File: config.mk
export PLATFORM = asap7
export DESIGN_NAME = clock_mode_ctrl_flat
export DESIGN_NICKNAME = d
export VERILOG_FILES = /design/src/rtl/clock_mode_ctrl_if.sv /design/src/rtl/clock_mode_ctrl.sv /design/src/flat_wrapper.sv
export SDC_FILE = /design/constraint.sdc
export NUM_CORES = 1
export LEC_CHECK = 0
export ABC_AREA = 1
export BUFFER_PORTS_ARGS = -buffer_cell BUFx2_ASAP7_75t_R
export CORE_UTILIZATION = 60
export CORNER = TC
export DETAILED_ROUTE_END_ITERATION = 8
export MAX_ROUTING_LAYER = M5
export PLACE_DENSITY_LB_ADDON = 0.08
export SYNTH_ARGS = -nofsm -noshare
export SYNTH_HDL_FRONTEND = slang
export SYNTH_SLANG_ARGS = --single-unit
File: constraint.sdc
# times in ps, capacitances in fF
create_clock -name clk -period 460 [get_ports clk]
set_clock_uncertainty 20 [all_clocks]
set_input_delay 92 -clock clk [delete_from_list [all_inputs] [get_ports clk]]
set_output_delay 92 -clock clk [all_outputs]
set_load 2 [all_outputs]
File: src/rtl/clock_mode_ctrl_if.sv
// Button/tick inputs and edit-control outputs of the clock mode controller.
// master drives buttons and tick; slave is the controller.
interface clock_mode_ctrl_if;
  logic       tick;
  logic       btn_mode;
  logic       btn_left;
  logic       btn_right;
  logic       btn_up;
  logic       btn_down;
  logic       edit_en;
  logic       edit_sel;
  logic       key_up;
  logic       key_down;
  logic       key_left;
  logic       key_right;
  logic       time_load;
  logic       alarm_load;
  logic       run_en;
  logic [2:0] state;

  modport master (
    output tick, btn_mode, btn_left, btn_right, btn_up, btn_down,
    input  edit_en, edit_sel, key_up, key_down, key_left, key_right,
           time_load, alarm_load, run_en, state
  );

  modport slave (
    input  tick, btn_mode, btn_left, btn_right, btn_up, btn_down,
    output edit_en, edit_sel, key_up, key_down, key_left, key_right,
           time_load, alarm_load, run_en, state
  );
endinterface

File: src/rtl/clock_mode_ctrl.sv
// Time-setting mode controller: button edge detection, RUN/EDIT/COMMIT FSM,
// key strobes, load strobes and idle timeout.
module clock_mode_ctrl #(
  parameter int unsigned TIMEOUT_TICKS = 10
) (
  input logic              clk,
  input logic              rst,
  clock_mode_ctrl_if.slave bus
);

  localparam int unsigned CW = $clog2(TIMEOUT_TICKS + 1);

  typedef enum logic [2:0] {
    RUN          = 3'd0,
    EDIT_TIME    = 3'd1,
    COMMIT_TIME  = 3'd2,
    EDIT_ALARM   = 3'd3,
    COMMIT_ALARM = 3'd4
  } state_t;

  // Bit order {mode, up, down, left, right}: higher bit wins arbitration.
  logic [4:0]    btn_raw, sync1, sync2, prev, edge_det, win;
  state_t        st, st_nxt;
  logic [CW-1:0] cnt, cnt_nxt;
  logic [3:0]    key_nxt;

  assign btn_raw  = {bus.btn_mode, bus.btn_up, bus.btn_down, bus.btn_left, bus.btn_right};
  assign edge_det = sync2 & ~prev;
  assign bus.state = st;

  always_comb begin
    win = '0;
    if (edge_det[4])      win[4] = 1'b1;
    else if (edge_det[3]) win[3] = 1'b1;
    else if (edge_det[2]) win[2] = 1'b1;
    else if (edge_det[1]) win[1] = 1'b1;
    else if (edge_det[0]) win[0] = 1'b1;
  end

  always_comb begin
    st_nxt  = st;
    cnt_nxt = '0;
    key_nxt = '0;
    case (st)
      RUN: if (win[4]) st_nxt = EDIT_TIME;
      EDIT_TIME, EDIT_ALARM: begin
        cnt_nxt = cnt;
        // A winning edge takes precedence over a coincident timeout tick.
        if (win[4]) begin
          st_nxt  = (st == EDIT_TIME) ? COMMIT_TIME : COMMIT_ALARM;
          cnt_nxt = '0;
        end else if (|win) begin
          key_nxt = win[3:0];
          cnt_nxt = '0;
        end else if (bus.tick) begin
          if (cnt == CW'(TIMEOUT_TICKS - 1)) begin
            st_nxt  = RUN;
            cnt_nxt = '0;
          end else begin
            cnt_nxt = cnt + CW'(1);
          end
        end
      end
      COMMIT_TIME:  st_nxt = EDIT_ALARM;
      COMMIT_ALARM: st_nxt = RUN;
      default:      st_nxt = RUN;
    endcase
  end

  // Outputs are decoded from the next state so they line up with st.
  always_ff @(posedge clk or negedge rst) begin
    if (!rst) begin
      sync1          <= '0;
      sync2          <= '0;
      prev           <= '0;
      st             <= RUN;
      cnt            <= '0;
      bus.key_up     <= 1'b0;
      bus.key_down   <= 1'b0;
      bus.key_left   <= 1'b0;
      bus.key_right  <= 1'b0;
      bus.edit_en    <= 1'b0;
      bus.edit_sel   <= 1'b0;
      bus.time_load  <= 1'b0;
      bus.alarm_load <= 1'b0;
      bus.run_en     <= 1'b1;
    end else begin
      sync1          <= btn_raw;
      sync2          <= sync1;
      prev           <= sync2;
      st             <= st_nxt;
      cnt            <= cnt_nxt;
      bus.key_up     <= key_nxt[3];
      bus.key_down   <= key_nxt[2];
      bus.key_left   <= key_nxt[1];
      bus.key_right  <= key_nxt[0];
      bus.edit_en    <= (st_nxt == EDIT_TIME) || (st_nxt == EDIT_ALARM);
      bus.edit_sel   <= (st_nxt == EDIT_ALARM) || (st_nxt == COMMIT_ALARM);
      bus.time_load  <= (st_nxt == COMMIT_TIME);
      bus.alarm_load <= (st_nxt == COMMIT_ALARM);
      bus.run_en     <= !((st_nxt == EDIT_TIME) || (st_nxt == COMMIT_TIME));
    end
  end

endmodule

File: src/flat_wrapper.sv
// flat-port wrapper written by rule: the top's interface ports become plain ports
module clock_mode_ctrl_flat 
#(
  parameter int unsigned TIMEOUT_TICKS = 10
)
  (clk, rst, bus_tick, bus_btn_mode, bus_btn_left, bus_btn_right, bus_btn_up, bus_btn_down, bus_edit_en, bus_edit_sel, bus_key_up, bus_key_down, bus_key_left, bus_key_right, bus_time_load, bus_alarm_load, bus_run_en, bus_state);
  clock_mode_ctrl_if bus_i ();
  input logic clk;
  input logic rst;
  input wire logic [$bits(bus_i.tick)-1:0] bus_tick;
  input wire logic [$bits(bus_i.btn_mode)-1:0] bus_btn_mode;
  input wire logic [$bits(bus_i.btn_left)-1:0] bus_btn_left;
  input wire logic [$bits(bus_i.btn_right)-1:0] bus_btn_right;
  input wire logic [$bits(bus_i.btn_up)-1:0] bus_btn_up;
  input wire logic [$bits(bus_i.btn_down)-1:0] bus_btn_down;
  output wire logic [$bits(bus_i.edit_en)-1:0] bus_edit_en;
  output wire logic [$bits(bus_i.edit_sel)-1:0] bus_edit_sel;
  output wire logic [$bits(bus_i.key_up)-1:0] bus_key_up;
  output wire logic [$bits(bus_i.key_down)-1:0] bus_key_down;
  output wire logic [$bits(bus_i.key_left)-1:0] bus_key_left;
  output wire logic [$bits(bus_i.key_right)-1:0] bus_key_right;
  output wire logic [$bits(bus_i.time_load)-1:0] bus_time_load;
  output wire logic [$bits(bus_i.alarm_load)-1:0] bus_alarm_load;
  output wire logic [$bits(bus_i.run_en)-1:0] bus_run_en;
  output wire logic [$bits(bus_i.state)-1:0] bus_state;
  assign bus_i.tick = bus_tick;
  assign bus_i.btn_mode = bus_btn_mode;
  assign bus_i.btn_left = bus_btn_left;
  assign bus_i.btn_right = bus_btn_right;
  assign bus_i.btn_up = bus_btn_up;
  assign bus_i.btn_down = bus_btn_down;
  assign bus_edit_en = bus_i.edit_en;
  assign bus_edit_sel = bus_i.edit_sel;
  assign bus_key_up = bus_i.key_up;
  assign bus_key_down = bus_i.key_down;
  assign bus_key_left = bus_i.key_left;
  assign bus_key_right = bus_i.key_right;
  assign bus_time_load = bus_i.time_load;
  assign bus_alarm_load = bus_i.alarm_load;
  assign bus_run_en = bus_i.run_en;
  assign bus_state = bus_i.state;
  clock_mode_ctrl #(.TIMEOUT_TICKS(TIMEOUT_TICKS)) u_core (.clk(clk), .rst(rst), .bus(bus_i));
endmodule
File: asap7_excerpts/config.mk
# Excerpt of asap7/config.mk
# The design's config.mk overrides what is set with ?=.
export DONT_USE_CELLS          = *x1p*_ASAP7* *xp*_ASAP7*
export DONT_USE_CELLS          += SDF* ICG*
export IO_PLACER_H             ?= M4
export IO_PLACER_V             ?= M5
export MIN_ROUTING_LAYER       ?= M2
export MIN_CLK_ROUTING_LAYER   ?= M4
export MAX_ROUTING_LAYER       ?= M7
File: asap7_excerpts/tech.lef
# Excerpt of asap7/lef/asap7_tech_1x_201209.lef
LAYER M2
  TYPE ROUTING ;
  DIRECTION HORIZONTAL ;
  WIDTH 0.018 ;
  PITCH 0.045 0.036 ;
END M2
LAYER M3
  TYPE ROUTING ;
  DIRECTION VERTICAL ;
  PITCH 0.036 ;
  WIDTH 0.018 ;
END M3
LAYER M4
  TYPE ROUTING ;
  DIRECTION HORIZONTAL ;
  PITCH 0.048 ;
  WIDTH 0.024 ;
END M4
LAYER M5
  TYPE ROUTING ;
  DIRECTION VERTICAL ;
  PITCH 0.048 ;
  WIDTH 0.024 ;
END M5
LAYER M6
  TYPE ROUTING ;
  DIRECTION HORIZONTAL ;
  PITCH 0.064 ;
  WIDTH 0.032 ;
END M6
LAYER M7
  TYPE ROUTING ;
  DIRECTION VERTICAL ;
  PITCH 0.064 ;
  WIDTH 0.032 ;
  TYPE ROUTING ;
  DIRECTION VERTICAL ;
END M7
# Excerpt of asap7/lef/asap7sc7p5t_28_R_1x_220121a.lef
SITE asap7sc7p5t
  CLASS CORE ;
  SIZE 0.054 BY 0.270 ;
END asap7sc7p5t
File: asap7_excerpts/setRC.tcl
# Excerpt of asap7/setRC.tcl
# kohm/um and fF/um, for estimates until the routed wires are extracted.
set_layer_rc -layer M2 -resistance 4.62311E-02 -capacitance 1.84542E-01
set_layer_rc -layer M3 -resistance 3.63251E-02 -capacitance 1.53955E-01
set_layer_rc -layer M4 -resistance 2.03083E-02 -capacitance 1.89434E-01
set_layer_rc -layer M5 -resistance 1.93005E-02 -capacitance 1.71593E-01
set_layer_rc -layer M6 -resistance 1.18619E-02 -capacitance 1.76146E-01
set_layer_rc -layer M7 -resistance 1.25311E-02 -capacitance 1.47030E-01
set_wire_rc -signal -resistance 3.23151E-02 -capacitance 1.73323E-01
set_wire_rc -clock -resistance 5.13971E-02 -capacitance 1.44549E-01
File: asap7_excerpts/cells.lib
/* Parts of the Liberty data used for synthesis and timing (excerpt, values as in the source). It
   holds, for a selection of cell families, the type with the most total area after synthesis (run
   1). It also covers part of the worst setup path after synthesis (run 1). Some of that path's arcs
   have their delay table, with only the index points near the path's slews and loads. Units and
   nominal conditions, the same in each file, are given once. Other cells, attributes and tables are
   omitted. */
/* asap7/lib/NLDM/asap7sc7p5t_INVBUF_RVT_TT_nldm_220122.lib.gz */
library (asap7sc7p5t_INVBUF_RVT_TT_nldm_211120) {
  delay_model : table_lookup;
  capacitive_load_unit (1,ff);
  leakage_power_unit : "1pW";
  time_unit : "1ps";
  voltage_unit : "1V";
  nom_temperature : 25;
  nom_voltage : 0.7;
  operating_conditions (PVT_0P7V_25C) {
    process : 1;
    temperature : 25;
    voltage : 0.7;
  }
  lu_table_template (delay_template_7x7_x1) {
    variable_1 : input_net_transition;
    variable_2 : total_output_net_capacitance;
  }
  cell (BUFx2_ASAP7_75t_R) {
    area : 0.0729;
    pin (Y) {
      direction : output;
      function : "A";
      timing () {
        related_pin : "A";
        timing_sense : positive_unate;
        timing_type : combinational;
        cell_rise (delay_template_7x7_x1) {
          index_1 ("20, 40");
          index_2 ("1.44, 2.88");
          values ( \
            "22.2077, 25.515", \
            "27.6291, 31.04" \
          );
        }
      }
    }
    pin (A) {
      direction : input;
      capacitance : 0.534279;
      rise_capacitance : 0.534279;
      fall_capacitance : 0.53423;
    }
  }
  cell (INVx1_ASAP7_75t_R) {
    area : 0.04374;
    leakage_power () {
      value : 51.1588;
    }
    pin (Y) {
      direction : output;
      function : "!A";
      timing () {
        related_pin : "A";
        timing_sense : negative_unate;
        timing_type : combinational;
        cell_rise (delay_template_7x7_x1) {
          index_1 ("20, 40, 80");
          index_2 ("0.72, 1.44, 2.88, 5.76");
          values ( \
            "11.5932, 15.2686, 21.1646, 32.4575", \
            "15.6899, 20.6986, 28.2361, 39.9619", \
            "21.0838, 28.1233, 38.7407, 54.3196" \
          );
        }
      }
    }
    pin (A) {
      direction : input;
      capacitance : 0.619928;
      rise_capacitance : 0.619928;
      fall_capacitance : 0.619647;
    }
  }
}
/* asap7/lib/NLDM/asap7sc7p5t_OA_RVT_TT_nldm_211120.lib.gz */
library (asap7sc7p5t_OA_RVT_TT_nldm_211120) {
  cell (OAI21x1_ASAP7_75t_R) {
    area : 0.11664;
    leakage_power () {
      value : 140.085;
    }
    pin (Y) {
      direction : output;
      function : "(!A1 * !A2) + (!B)";
    }
    pin (A1) {
      direction : input;
      capacitance : 1.1124;
      rise_capacitance : 1.1124;
      fall_capacitance : 1.09705;
    }
    pin (A2) {
      direction : input;
      capacitance : 0.952497;
      rise_capacitance : 0.952497;
      fall_capacitance : 0.952422;
    }
    pin (B) {
      direction : input;
      capacitance : 1.25069;
      rise_capacitance : 1.24855;
      fall_capacitance : 1.25069;
    }
  }
}
/* asap7/lib/NLDM/asap7sc7p5t_SEQ_RVT_TT_nldm_220123.lib */
library (asap7sc7p5t_SEQ_RVT_TT_nldm_220123) {
  lu_table_template (delay_template_7x7) {
    variable_1 : input_net_transition;
    variable_2 : total_output_net_capacitance;
  }
  cell (DFFASRHQNx1_ASAP7_75t_R) {
    area : 0.37908;
    leakage_power () {
      value : 288.555;
    }
    pin (QN) {
      direction : output;
      function : "IQN";
      timing () {
        related_pin : "CLK";
        timing_sense : non_unate;
        timing_type : rising_edge;
        cell_fall (delay_template_7x7) {
          index_1 ("5, 10");
          index_2 ("2.88, 5.76");
          values ( \
            "67.2161, 80.6453", \
            "68.9454, 82.3745" \
          );
        }
      }
    }
    pin (CLK) {
      direction : input;
      capacitance : 0.462899;
      rise_capacitance : 0.462899;
      fall_capacitance : 0.461096;
    }
    pin (D) {
      direction : input;
      capacitance : 0.561679;
      rise_capacitance : 0.561679;
      fall_capacitance : 0.558755;
    }
    pin (RESETN) {
      direction : input;
      capacitance : 0.73979;
      rise_capacitance : 0.73979;
      fall_capacitance : 0.737324;
    }
    pin (SETN) {
      direction : input;
      capacitance : 1.07945;
      rise_capacitance : 1.07724;
      fall_capacitance : 1.07945;
    }
    ff (IQN,IQNN) {
      clear : "!SETN";
      clocked_on : "CLK";
      next_state : "!D";
      preset : "!RESETN";
    }
  }
}
/* asap7/lib/NLDM/asap7sc7p5t_SIMPLE_RVT_TT_nldm_211120.lib.gz */
library (asap7sc7p5t_SIMPLE_RVT_TT_nldm_211120) {
  cell (NAND2x1_ASAP7_75t_R) {
    area : 0.08748;
    leakage_power () {
      value : 91.2355;
    }
    pin (Y) {
      direction : output;
      function : "(!A) + (!B)";
    }
    pin (A) {
      direction : input;
      capacitance : 0.990183;
      rise_capacitance : 0.990183;
      fall_capacitance : 0.953971;
    }
    pin (B) {
      direction : input;
      capacitance : 0.990331;
      rise_capacitance : 0.988843;
      fall_capacitance : 0.990331;
    }
  }
  cell (NOR2x2_ASAP7_75t_R) {
    area : 0.1458;
    leakage_power () {
      value : 164.126;
    }
    pin (Y) {
      direction : output;
      function : "(!A * !B)";
    }
    pin (A) {
      direction : input;
      capacitance : 1.93079;
      rise_capacitance : 1.86264;
      fall_capacitance : 1.93079;
    }
    pin (B) {
      direction : input;
      capacitance : 2.05083;
      rise_capacitance : 2.05083;
      fall_capacitance : 2.04352;
    }
  }
}
# Use of the excerpt's cells after synthesis (run 1)
# synth_cell_usage
lib_cell	n	area_um2
DFFASRHQNx1	29	10.993
INVx1	22	0.962
NAND2x1	10	0.875
OAI21x1	4	0.467
NOR2x2	3	0.437
BUFx2	2	0.146
other types (18)	41	4.476
all cells	111	18.356

# Worst setup path after synthesis (run 1), arc by arc
# Ideal clock, no wire load.
# synth_path_start
kind	register to output
launch_clock_arrival_ps	0.0
# synth_path_arcs
lib_cell	arc	edge_in_out	input_slew_ps	fanout	load_fF	cell_delay_ps	t_out_ps
DFFASRHQNx1	CLK -> QN	rise -> fall	0.0	5	4.09	71.1	71.1
INVx1	A -> Y	fall -> rise	45.8	2	2.53	27.8	99.0
BUFx2	A -> Y	rise -> rise	32.9	1	2.00	27.0	126.0
# synth_path_end
arrival_time_ps	126.0
required_ps	348.0
slack_ps	222.0

==> results of run 1 <==
power by group:
part           leakage (uW)  switching [uW]  internal [uW]
registers           0.00486            6.54           68.6
logic               0.00769            39.5           24.1
clock network      0.000759            26.5           20.2
sequential cells by signal (all words and copies together), names as in the netlist:
register              cells
u_core.bus.run_en         1
u_core.sync1              5
u_core.cnt                4
u_core.prev               5
u_core.bus.key_down       1
u_core.bus.edit_sel       1
u_core.sync2              5
u_core.bus.state          3
u_core.bus.time_load      1
u_core.bus.key_right      1
u_core.bus.key_up         1
u_core.bus.key_left       1
logic make-up after synthesis:
logic type	Yosys count	synth area share
buf+inv	32	0.09452
simple gates	37	0.2168
compound gates	9	0.06116
other cells	1	0.002383
xor+xnor	3	0.02621
flops	29	0.5989
path summary, 6_finish.rpt:
check,start,to,slack (ps),cells after the start
max,u_core.bus.state[2]$_DFF_PN0_,bus_alarm_load,171,2
min,bus_btn_right,u_core.sync1[0]$_DFF_PN0_,18,1
max reg2reg,u_core.bus.state[2]$_DFF_PN0_,u_core.cnt[3]$_DFFE_PN0P_,218,6
min reg2reg,u_core.sync1[3]$_DFF_PN0_,u_core.sync2[3]$_DFF_PN0_,25,1
max in group asynchronous,rst,u_core.bus.run_en$_DFF_PN1_,326,1
min in group asynchronous,rst,u_core.bus.state[2]$_DFF_PN0_,35,1
metrics by stage:
stage,total power [uW],utilization
CTS,187.1,0.7703
finish,185.5,0.7703
detailed placement,141.3,0.7465
global placement,139.9,0.7465
floorplan,126.8,-
global route,192.5,0.7703
cell usage in the layout, fill, tap and decap left out:
cell type,count
XNOR2x2,1
NOR2x1,4
INVx3,6
OR2x2,1
INVx1,22
NOR2x2,3
AOI21x1,3
XOR2x2,2
BUFx2,24
TIEHIx1,29
AOI221x1,1
OA21x2,1
AND4x1,3
NAND2x1,10
NOR3x1,1
BUFx8,1
AND2x2,2
INVx4,4
DFFASRHQNx1,29
OAI21x1,4
NAND3x1,1
AND3x1,3
NAND2x2,6
OR3x1,2
AND5x1,1
worst register-to-register path, stage delays in order, from the launching register on:
cell	delay, ps
DFFASRHQNx1	82
NAND2x2	31
NOR2x2	27
NAND2x2	27
NOR2x2	22
NAND2x1	18
OAI21x1	12
per-layer routing:
layer,vias up,wire [um],GRT usage
M2,550,73,0.1021
M6,0,0,-
M1,401,-,-
M3,46,124,0.1251
M5,0,5,0.01615
M7,-,0,-
M4,8,22,0.03451
cell type report:
| class | count | area share |
|---|---|---|
| multi-input cells | 49 | 0.2461 |
| flip-flops and latches | 29 | 0.4846 |
| clock inverters | 2 | 0.007069 |
| well taps | 40 | 0.05141 |
| clock buffers | 6 | 0.02378 |
| repair buffers | 19 | 0.06105 |
| inverters | 30 | 0.07005 |
| tie cells | 29 | 0.05591 |
==> impl_metrics.py, run 1 <==
metrics = {
    "clock_tree": {
        "tritoncts": "built",
        "root_buffer": "BUFx2",
        "numCtsBuffers": 5,
        "postCtsSetupBuffers": 0,
        "clock_sinks": 29,
        "cts_hold_buf": 0,
        "worstSkewPairLatency_ps": 50,
        "path_clk_slew_ps": 29,
        "cts_resized": 0,
        "htree_num_levels": 2,
        "clock_path_buffers": 2,
    },
    "synth": {
        "ys_seq_area_frac": 0.5989,
        "synth_ff_type": "DFFASRHQNx1",
        "yosys.cell_types.count": 24,
        "syn-instance-count": 111,
        "ys_ff_latch": 29,
        "avgSynthCellArea_sq_um": 0.1654,
        "synth_area_leaders": "DFFASRHQNx1 (60%), INVx1 (5.2%), NAND2x1 (4.8%), NAND2x2 (4.8%), OAI21x1 (2.5%)",
        "async_flop_share": 1.000,
        "netlist.area_leader.share": 0.5989,
        "syn_area_sq_um": 18.36,
        "synth.top_cells.by_count": "DFFASRHQNx1 (29), INVx1 (22), NAND2x1 (10)",
        "yosys.area.top_type": "DFFASRHQNx1",
        "synth_warnings": 1,
        "synth_most_common_cell": "DFFASRHQNx1",
    },
    "timing": {
        "timing.setup.tns_ps": 0,
        "relSlewSlack": 0.6165,
        "period_needed_ps": 288.9,
        "hold-worst-slack_ps": 18.06,
        "layout_setup_ws_ps": 171.1,
        "rsz0062_at_grt": "false",
        "setup_viol_count_final": 0,
        "hold_viol_final": 0,
        "worst_slew_pin_slew_ps": 122.7,
        "slew_violations": 0,
        "max_freq_ghz": 3.461,
        "fin_crit_sh": 0.6280,
    },
    "placed_design": {
        "io_buffer_count": 19,
        "place_congestion": 0.5186,
        "post-dp-hpwl_um": 182.7,
        "pre_cts_slack_ps": 197.8,
        "place_area_sq_um": 21.99,
        "placed_cells": 196,
    },
    "global_routing": {
        "grt_use_total": 0.07419,
        "grt_max_degree": 30,
        "grt-ovfl-total": 0,
        "grt_pass1_wl_um": 409,
        "grt_pass1_vias": 1013,
    },
    "pwr": {
        "ir_drop_mv": 5.664,
        "power_density_nw_per_um2": 8177,
        "power.leakage_uw": 0.01331,
    },
    "route": {
        "postRouteAntennaNets": 0,
        "via_per_inst": 4.926,
        "wl_per_cell_um": 1.108,
        "drc": 0,
        "drtIter0Drc": 17,
        "dr_total_vias": 1005,
        "totalWireLength_um": 226,
        "first_pass_iters": 3,
    },
    "run": {
        "cap_viol_max_count": 0,
    },
    "die": {
        "die_w_um": 7.531,
        "start_util": 0.6233,
        "die_area_sq_um": 56.72,
        "num_io_pins": 20,
        "core-area_sq_um": 29.45,
        "die_y_um": 7.531,
        "rows": 20,
    },
    "setup_path": {
        "critPathSlowestCell": "DFFASRHQNx1",
        "crit_required_ps": 348,
        "cp_slowest_stage_delay_ps": 82,
        "timing_worst_setup_path_type": "reg -> out",
        "crit_family": "flip-flops",
        "critical_path_buf_inv_count": 2,
        "start_kind": "flop",
        "cp_max_fo": 5,
        "crit_path_cell_trace": "INVx1, BUFx2",
        "cp_data_arrival_time_ps": 177,
        "cp-end-kind": "primary output",
    },
    "layout": {
        "syn_to_final_growth_pct": 23.59,
        "final_cell_area_sq_um": 22.69,
        "nets": 171,
        "nFillCells": 141,
        "diodes": 0,
        "multi_input_area_sq_um": 5.584,
        "seq_area_sq_um": 10.99,
        "drive_gt1_frac": 0.3110,
        "fin_cells": 204,
    },
    "min_path": {
        "min_path_type": "in -> reg",
    },
    "run_status": {
        "outcome": "complete, no violations",
    },
}
Power figures use the tool's default switching activity.
==> inputs of run 2 (changes only) <==
Settings changed: ABC_AREA 1 to 0, CORE_UTILIZATION 60 to 55.
Clock period 460 ps to 270 ps, I/O delays scaled along.
==> run 2 against run 1 <==
Register-to-register slack worse by 200 ps; critical path type is now reg -> reg; sequential power grew 69%; routed wire length decreased by 8.0%; synthesized area decreased by 9.4%.
==> impl_metrics.py, run 2 <==
metrics = {
    "global_routing": {
        "grt_pass1_vias": 929,
        "grt_max_degree": 30,
        "grt_use_total": 0.06679,
        "grt_pass1_wl_um": 365,
        "grt-ovfl-total": 0,
    },
    "route": {
        "first_pass_iters": 2,
        "via_per_inst": 4.951,
        "totalWireLength_um": 208,
        "wl_per_cell_um": 1.025,
        "dr_total_vias": 1005,
        "drtIter0Drc": 27,
        "drc": 0,
        "postRouteAntennaNets": 0,
    },
    "synth": {
        "netlist.area_leader.share": 0.6608,
        "async_flop_share": 1.000,
        "syn-instance-count": 99,
        "synth_ff_type": "DFFASRHQNx1",
        "syn_area_sq_um": 16.64,
        "avgSynthCellArea_sq_um": 0.1680,
        "synth_warnings": 1,
        "yosys.cell_types.count": 22,
        "ys_seq_area_frac": 0.6608,
        "ys_ff_latch": 29,
        "synth.top_cells.by_count": "DFFASRHQNx1 (29), INVx1 (23), AND2x2 (7)",
        "synth_most_common_cell": "DFFASRHQNx1",
        "yosys.area.top_type": "DFFASRHQNx1",
        "synth_area_leaders": "DFFASRHQNx1 (66%), INVx1 (6.0%), AND2x2 (3.7%), OA21x2 (3.1%), AND3x1 (2.1%)",
    },
    "setup_path": {
        "crit_path_cell_trace": "INVx2, OA211x2, AND4x1, AND4x2",
        "reg2reg_from": "u_core.bus.state[0]$_DFF_PN0_",
        "critPathSlowestCell": "DFFASRHQNx1",
        "crit_start": "u_core.bus.state[0]$_DFF_PN0_",
        "cp_slowest_stage_delay_ps": 75,
        "start_kind": "flop",
        "crit_family": "simple AND/OR/NAND/NOR gates",
        "cp_data_arrival_time_ps": 259,
        "reg2reg_slack_ps": 22,
        "cp-end-kind": "flop",
        "critical_path_buf_inv_count": 1,
        "timing_worst_setup_path_type": "reg -> reg",
        "crit_required_ps": 281,
        "r2r-end": "u_core.cnt[1]$_DFFE_PN0P_",
        "cp_max_fo": 6,
        "reg2reg_depth": 4,
    },
    "clock_tree": {
        "tritoncts": "built",
        "numCtsBuffers": 5,
        "worstSkewPairLatency_ps": 49,
        "clock_sinks": 29,
        "htree_num_levels": 2,
        "postCtsSetupBuffers": 0,
        "path_clk_slew_ps": 26,
        "root_buffer": "BUFx2",
        "clock_path_buffers": 2,
    },
    "layout": {
        "diodes": 0,
        "final_common_cell": "BUFx2",
        "syn_to_final_growth_pct": 31.81,
        "drive_gt1_frac": 0.3804,
        "fin_util": 0.7446,
        "top_regs": "u_core.prev x5, u_core.sync1 x5, u_core.sync2 x5",
        "final_cell_mix": "BUFx2 (35), DFFASRHQNx1 (29), TIEHIx1 (29)",
        "nets": 170,
    },
    "timing": {
        "timing.setup.tns_ps": 0,
        "slew_violations": 0,
        "relSlewSlack": 0.6182,
        "fin_crit_sh": 0.9195,
        "max_freq_ghz": 4.028,
        "period_needed_ps": 248.3,
        "setup_viol_count_final": 0,
        "rsz0062_at_grt": "false",
        "hold_viol_final": 0,
        "worst_slew_pin_slew_ps": 122.2,
    },
    "min_path": {
        "min_path_type": "in -> async",
    },
    "die": {
        "die_w_um": 7.499,
        "core-area_sq_um": 29.45,
        "rows": 20,
        "num_io_pins": 20,
        "die_area_sq_um": 56.24,
        "start_util": 0.5649,
        "die_y_um": 7.499,
    },
    "placed_design": {
        "io_buffer_count": 19,
        "post-dp-hpwl_um": 164.7,
        "place_congestion": 0.5196,
    },
    "pwr": {
        "ir_drop_mv": 6.814,
        "power.leakage_uw": 0.01338,
        "power_density_nw_per_um2": 14090,
    },
    "run_status": {
        "outcome": "complete, no violations",
    },
    "run": {
        "cap_viol_max_count": 0,
    },
}
==> run 2: layout make-up <==
class                      instances  area (sq um)
inverter                          26         1.181
sequential                        29         10.99
tap                               40         1.166
timing repair buffer              30         2.202
fill                             144         7.523
tie                               29         1.268
clock buffer                       8        0.8456
multi-input combinational         41         4.272
==> run 2: cell families after synthesis <==
family,count (synthesis),share of synthesized area
and+or+nand+nor,24,0.1367
AOI/OAI and AO/OA,15,0.1008
DFF,29,0.6608
xor gates and xnor gates,2,0.01928
other,1,0.002629
buffers and inverters,28,0.07975
==> run 2: stage by stage <==
step	setup slack, ps	instance area, sq um	cells	total power, uW	hold slack [ps]
final	21.73	21.93	203	309.0	2.447
after global routing	14.57	21.93	203	320.4	1.356
after CTS	21.19	21.93	203	311.3	1.650
after detailed placement	21.61	20.35	185	217.6	27.53
after global placement	24.41	20.35	185	217.0	27.12
after floorplan	30.78	17.86	127	193.3	7.332
==> run 2: repair_timing <==
action                    in CTS  in global routing
gates resized for setup        0                  0
hold endpoints to repair       5                  0
hold buffers                  10                  0
==> run 2: metal layers <==
layer,part of all wire,wire length [um],global-route usage
M2,0.36,74,0.09918
M3,0.50,104,0.09351
M4,0.091,19,0.02901
M5,0.043,9,0.03407
M6,0,0,-
M7,0,0,-
==> run 2: worst max-delay path by stage <==
stage                                    endpoint  slack (ps)  cells past startpoint
floorplan               u_core.cnt[1]$_DFFE_PN0P_          31                      4
global placement    u_core.bus.state[1]$_DFF_PN0_          24                      5
detailed placement  u_core.bus.state[1]$_DFF_PN0_          22                      5
CTS                     u_core.cnt[1]$_DFFE_PN0P_          21                      4
global route            u_core.cnt[1]$_DFFE_PN0P_          15                      4
finish                  u_core.cnt[1]$_DFFE_PN0P_          22                      4
==> run 2: worst register-to-register path, stage delays in order, from the launching register on <==
cell and delay [ps]:
DFFASRHQNx1 75, INVx2 22, OA211x2 36, AND4x1 41, AND4x2 37
==> run 2: power by group <==
| part | switching (uW) | internal [uW] | leakage [uW] |
|---|---|---|---|
| clock | 39.3 | 53.1 | 0.00102 |
| combinational | 44.5 | 44.8 | 0.00747 |
| sequential | 9.76 | 117 | 0.00489 |
| total | 93.6 | 215 | 0.0134 |
==> inputs of run 3 (changes only) <==
--- a/config.mk
+++ b/config.mk
@@ -13,4 +13,5 @@
 export MAX_ROUTING_LAYER = M5
 export PLACE_DENSITY_LB_ADDON = 0.08
+export RECOVER_POWER = 100
 export SYNTH_ARGS = -nofsm -noshare
 export SYNTH_HDL_FRONTEND = slang
==> constraint.sdc (replaced) <==
# times in ps, capacitances in fF
create_clock -name clk -period 270 [get_ports clk]
set_clock_uncertainty 20 [all_clocks]
set_input_delay 13.5 -clock clk [delete_from_list [all_inputs] [get_ports clk]]
set_output_delay 13.5 -clock clk [all_outputs]
set_load 2 [all_outputs]
==> run 3 against run 2 <==
Global-route usage is 1.6 points higher; sequential power hardly changed; maximum frequency increased by 0.11%; non-clock buffer count is 15 higher; first-iteration DRC count shrank 74%; critical path type unchanged.
==> impl_metrics.py, run 3 (synthesis gave the netlist of run 2 again) <==
metrics = {
    "timing": {
        "layout_setup_ws_ps": 22.01,
        "slew_violations": 0,
        "hold-worst-slack_ps": 5.983,
        "rsz0062_at_grt": "false",
        "setup_viol_count_final": 0,
        "period_needed_ps": 248.0,
        "fin_crit_sh": 0.9185,
        "worst_slew_pin_slew_ps": 116.7,
        "relSlewSlack": 0.6353,
        "timing.setup.tns_ps": 0,
        "max_freq_ghz": 4.032,
        "hold_viol_final": 0,
    },
    "route": {
        "totalWireLength_um": 247,
        "drtIter0Drc": 7,
        "wl_per_cell_um": 1.133,
        "first_pass_iters": 3,
        "via_per_inst": 4.867,
        "dr_total_vias": 1061,
        "postRouteAntennaNets": 0,
        "drc": 0,
    },
    "die": {
        "rows": 20,
        "num_io_pins": 20,
        "start_util": 0.5649,
        "core-area_sq_um": 29.45,
        "die_y_um": 7.499,
        "die_w_um": 7.499,
        "die_area_sq_um": 56.24,
    },
    "placed_design": {
        "io_buffer_count": 19,
        "place_congestion": 0.5202,
        "placed_cells": 186,
        "post-dp-hpwl_um": 183.2,
        "pre_cts_slack_ps": 24.95,
    },
    "pwr": {
        "power_density_nw_per_um2": 13010,
        "p_switching_uw": 96.52,
        "pwr-share-clk": 0.259,
        "p_seq_frac": 0.429,
        "p_int_uw": 200.6,
        "power.leakage_uw": 0.01413,
        "sw_frac_of_total": 0.3248,
        "ir_drop_mv": 6.437,
        "combinationalPowerShare": 0.313,
    },
    "clock_tree": {
        "root_buffer": "BUFx2",
        "tritoncts": "built",
        "numCtsBuffers": 5,
        "htree_num_levels": 2,
        "clock_path_buffers": 2,
        "worstSkewPairLatency_ps": 49,
        "postCtsSetupBuffers": 0,
        "clock_sinks": 29,
        "path_clk_slew_ps": 27,
    },
    "global_routing": {
        "grt-ovfl-total": 0,
        "grt_use_total": 0.08265,
        "grt_max_degree": 30,
        "grt_pass1_vias": 1040,
        "grt_pass1_wl_um": 436,
    },
    "layout": {
        "drive_gt1_frac": 0.4270,
        "final_common_cell": "BUFx2",
        "nets": 185,
        "fin_cells": 218,
        "final_cell_mix": "BUFx2 (50), DFFASRHQNx1 (29), TIEHIx1 (29)",
        "diodes": 0,
        "top_regs": "u_core.prev x5, u_core.sync1 x5, u_core.sync2 x5",
        "syn_to_final_growth_pct": 37.33,
    },
    "min_path": {
        "min_path_type": "in -> async",
    },
    "run": {
        "cap_viol_max_count": 0,
    },
    "setup_path": {
        "start_kind": "flop",
        "timing_worst_setup_path_type": "reg -> reg",
        "cp_data_arrival_time_ps": 260,
        "cp-end-kind": "flop",
        "crit_required_ps": 282,
        "cp_max_fo": 6,
    },
    "run_status": {
        "outcome": "complete, no violations",
    },
}
==> run 3: cell types whose count changed in the layout (fill, tap and decap cells not counted) <==
cell,change
BUFx2,+15
INVx3,+1
INVx1,+1
BUFx8,+1
INVx2,-1
BUFx10,-2
==> run 3: layout make-up <==
type,count,area [sq um]
inverter,26,1.166
clock inverter,1,0.07290
fill,135,6.605
tap,40,1.166
timing repair buffer,45,3.295
sequential,29,10.99
multi-input combinational,41,4.272
tie,29,1.268
clock buffer,7,0.6124
==> run 3: per-layer routing <==
metal | GRT usage | vias to the layer above | wire length [um]
M1 | - | 438 | -
M2 | 0.09959 | 562 | 78
M3 | 0.1403 | 46 | 136
M4 | 0.03698 | 15 | 21
M5 | 0.03333 | 0 | 10
M6 | - | 0 | 0
M7 | - | - | 0
==> run 3: path summary, 6_finish.rpt <==
kind	start	to	slack, ps	depth (start not counted)
min	rst	u_core.sync2[2]$_DFF_PN0_	6	4
max in group asynchronous	rst	u_core.bus.run_en$_DFF_PN1_	165	4
min reg2reg	u_core.sync1[1]$_DFF_PN0_	u_core.sync2[1]$_DFF_PN0_	25	1
max	u_core.bus.state[0]$_DFF_PN0_	u_core.cnt[1]$_DFFE_PN0P_	22	4
min in group clk	bus_tick	u_core.cnt[1]$_DFFE_PN0P_	8	4
max reg2reg	u_core.bus.state[0]$_DFF_PN0_	u_core.cnt[1]$_DFFE_PN0P_	22	4
==> run 3: repair_timing <==
action,CTS,global route
hold buffers,24,0
endpoints found under the hold margin,36,0
resized for setup,0,0
==> run 3: through the flow <==
stage	area (sq um)	total power (uW)	util
floorplan	17.86	193.3	-
global placement	20.44	216.7	0.6941
detailed placement	20.44	218.3	0.6941
CTS	22.88	298.9	0.7767
global route	22.85	308.2	0.7757
finish	22.85	297.2	0.7757
==> run 3: critical path: stages (launching register included) <==
cell	delay, ps
DFFASRHQNx1	75
INVx2	22
OA211x2	35
AND4x1	40
AND4x2	37
==> run 3: power groups by stage <==
stage	sequential, uW	combinational (uW)	clock [uW]
2_1_floorplan	130	63.6	0
3_3_place_gp	130	86.8	0
3_5_place_dp	130	87.9	0
4_1_cts	127	93.8	77.8
5_1_grt	128	98.3	81.7
6_report	127	92.9	76.8
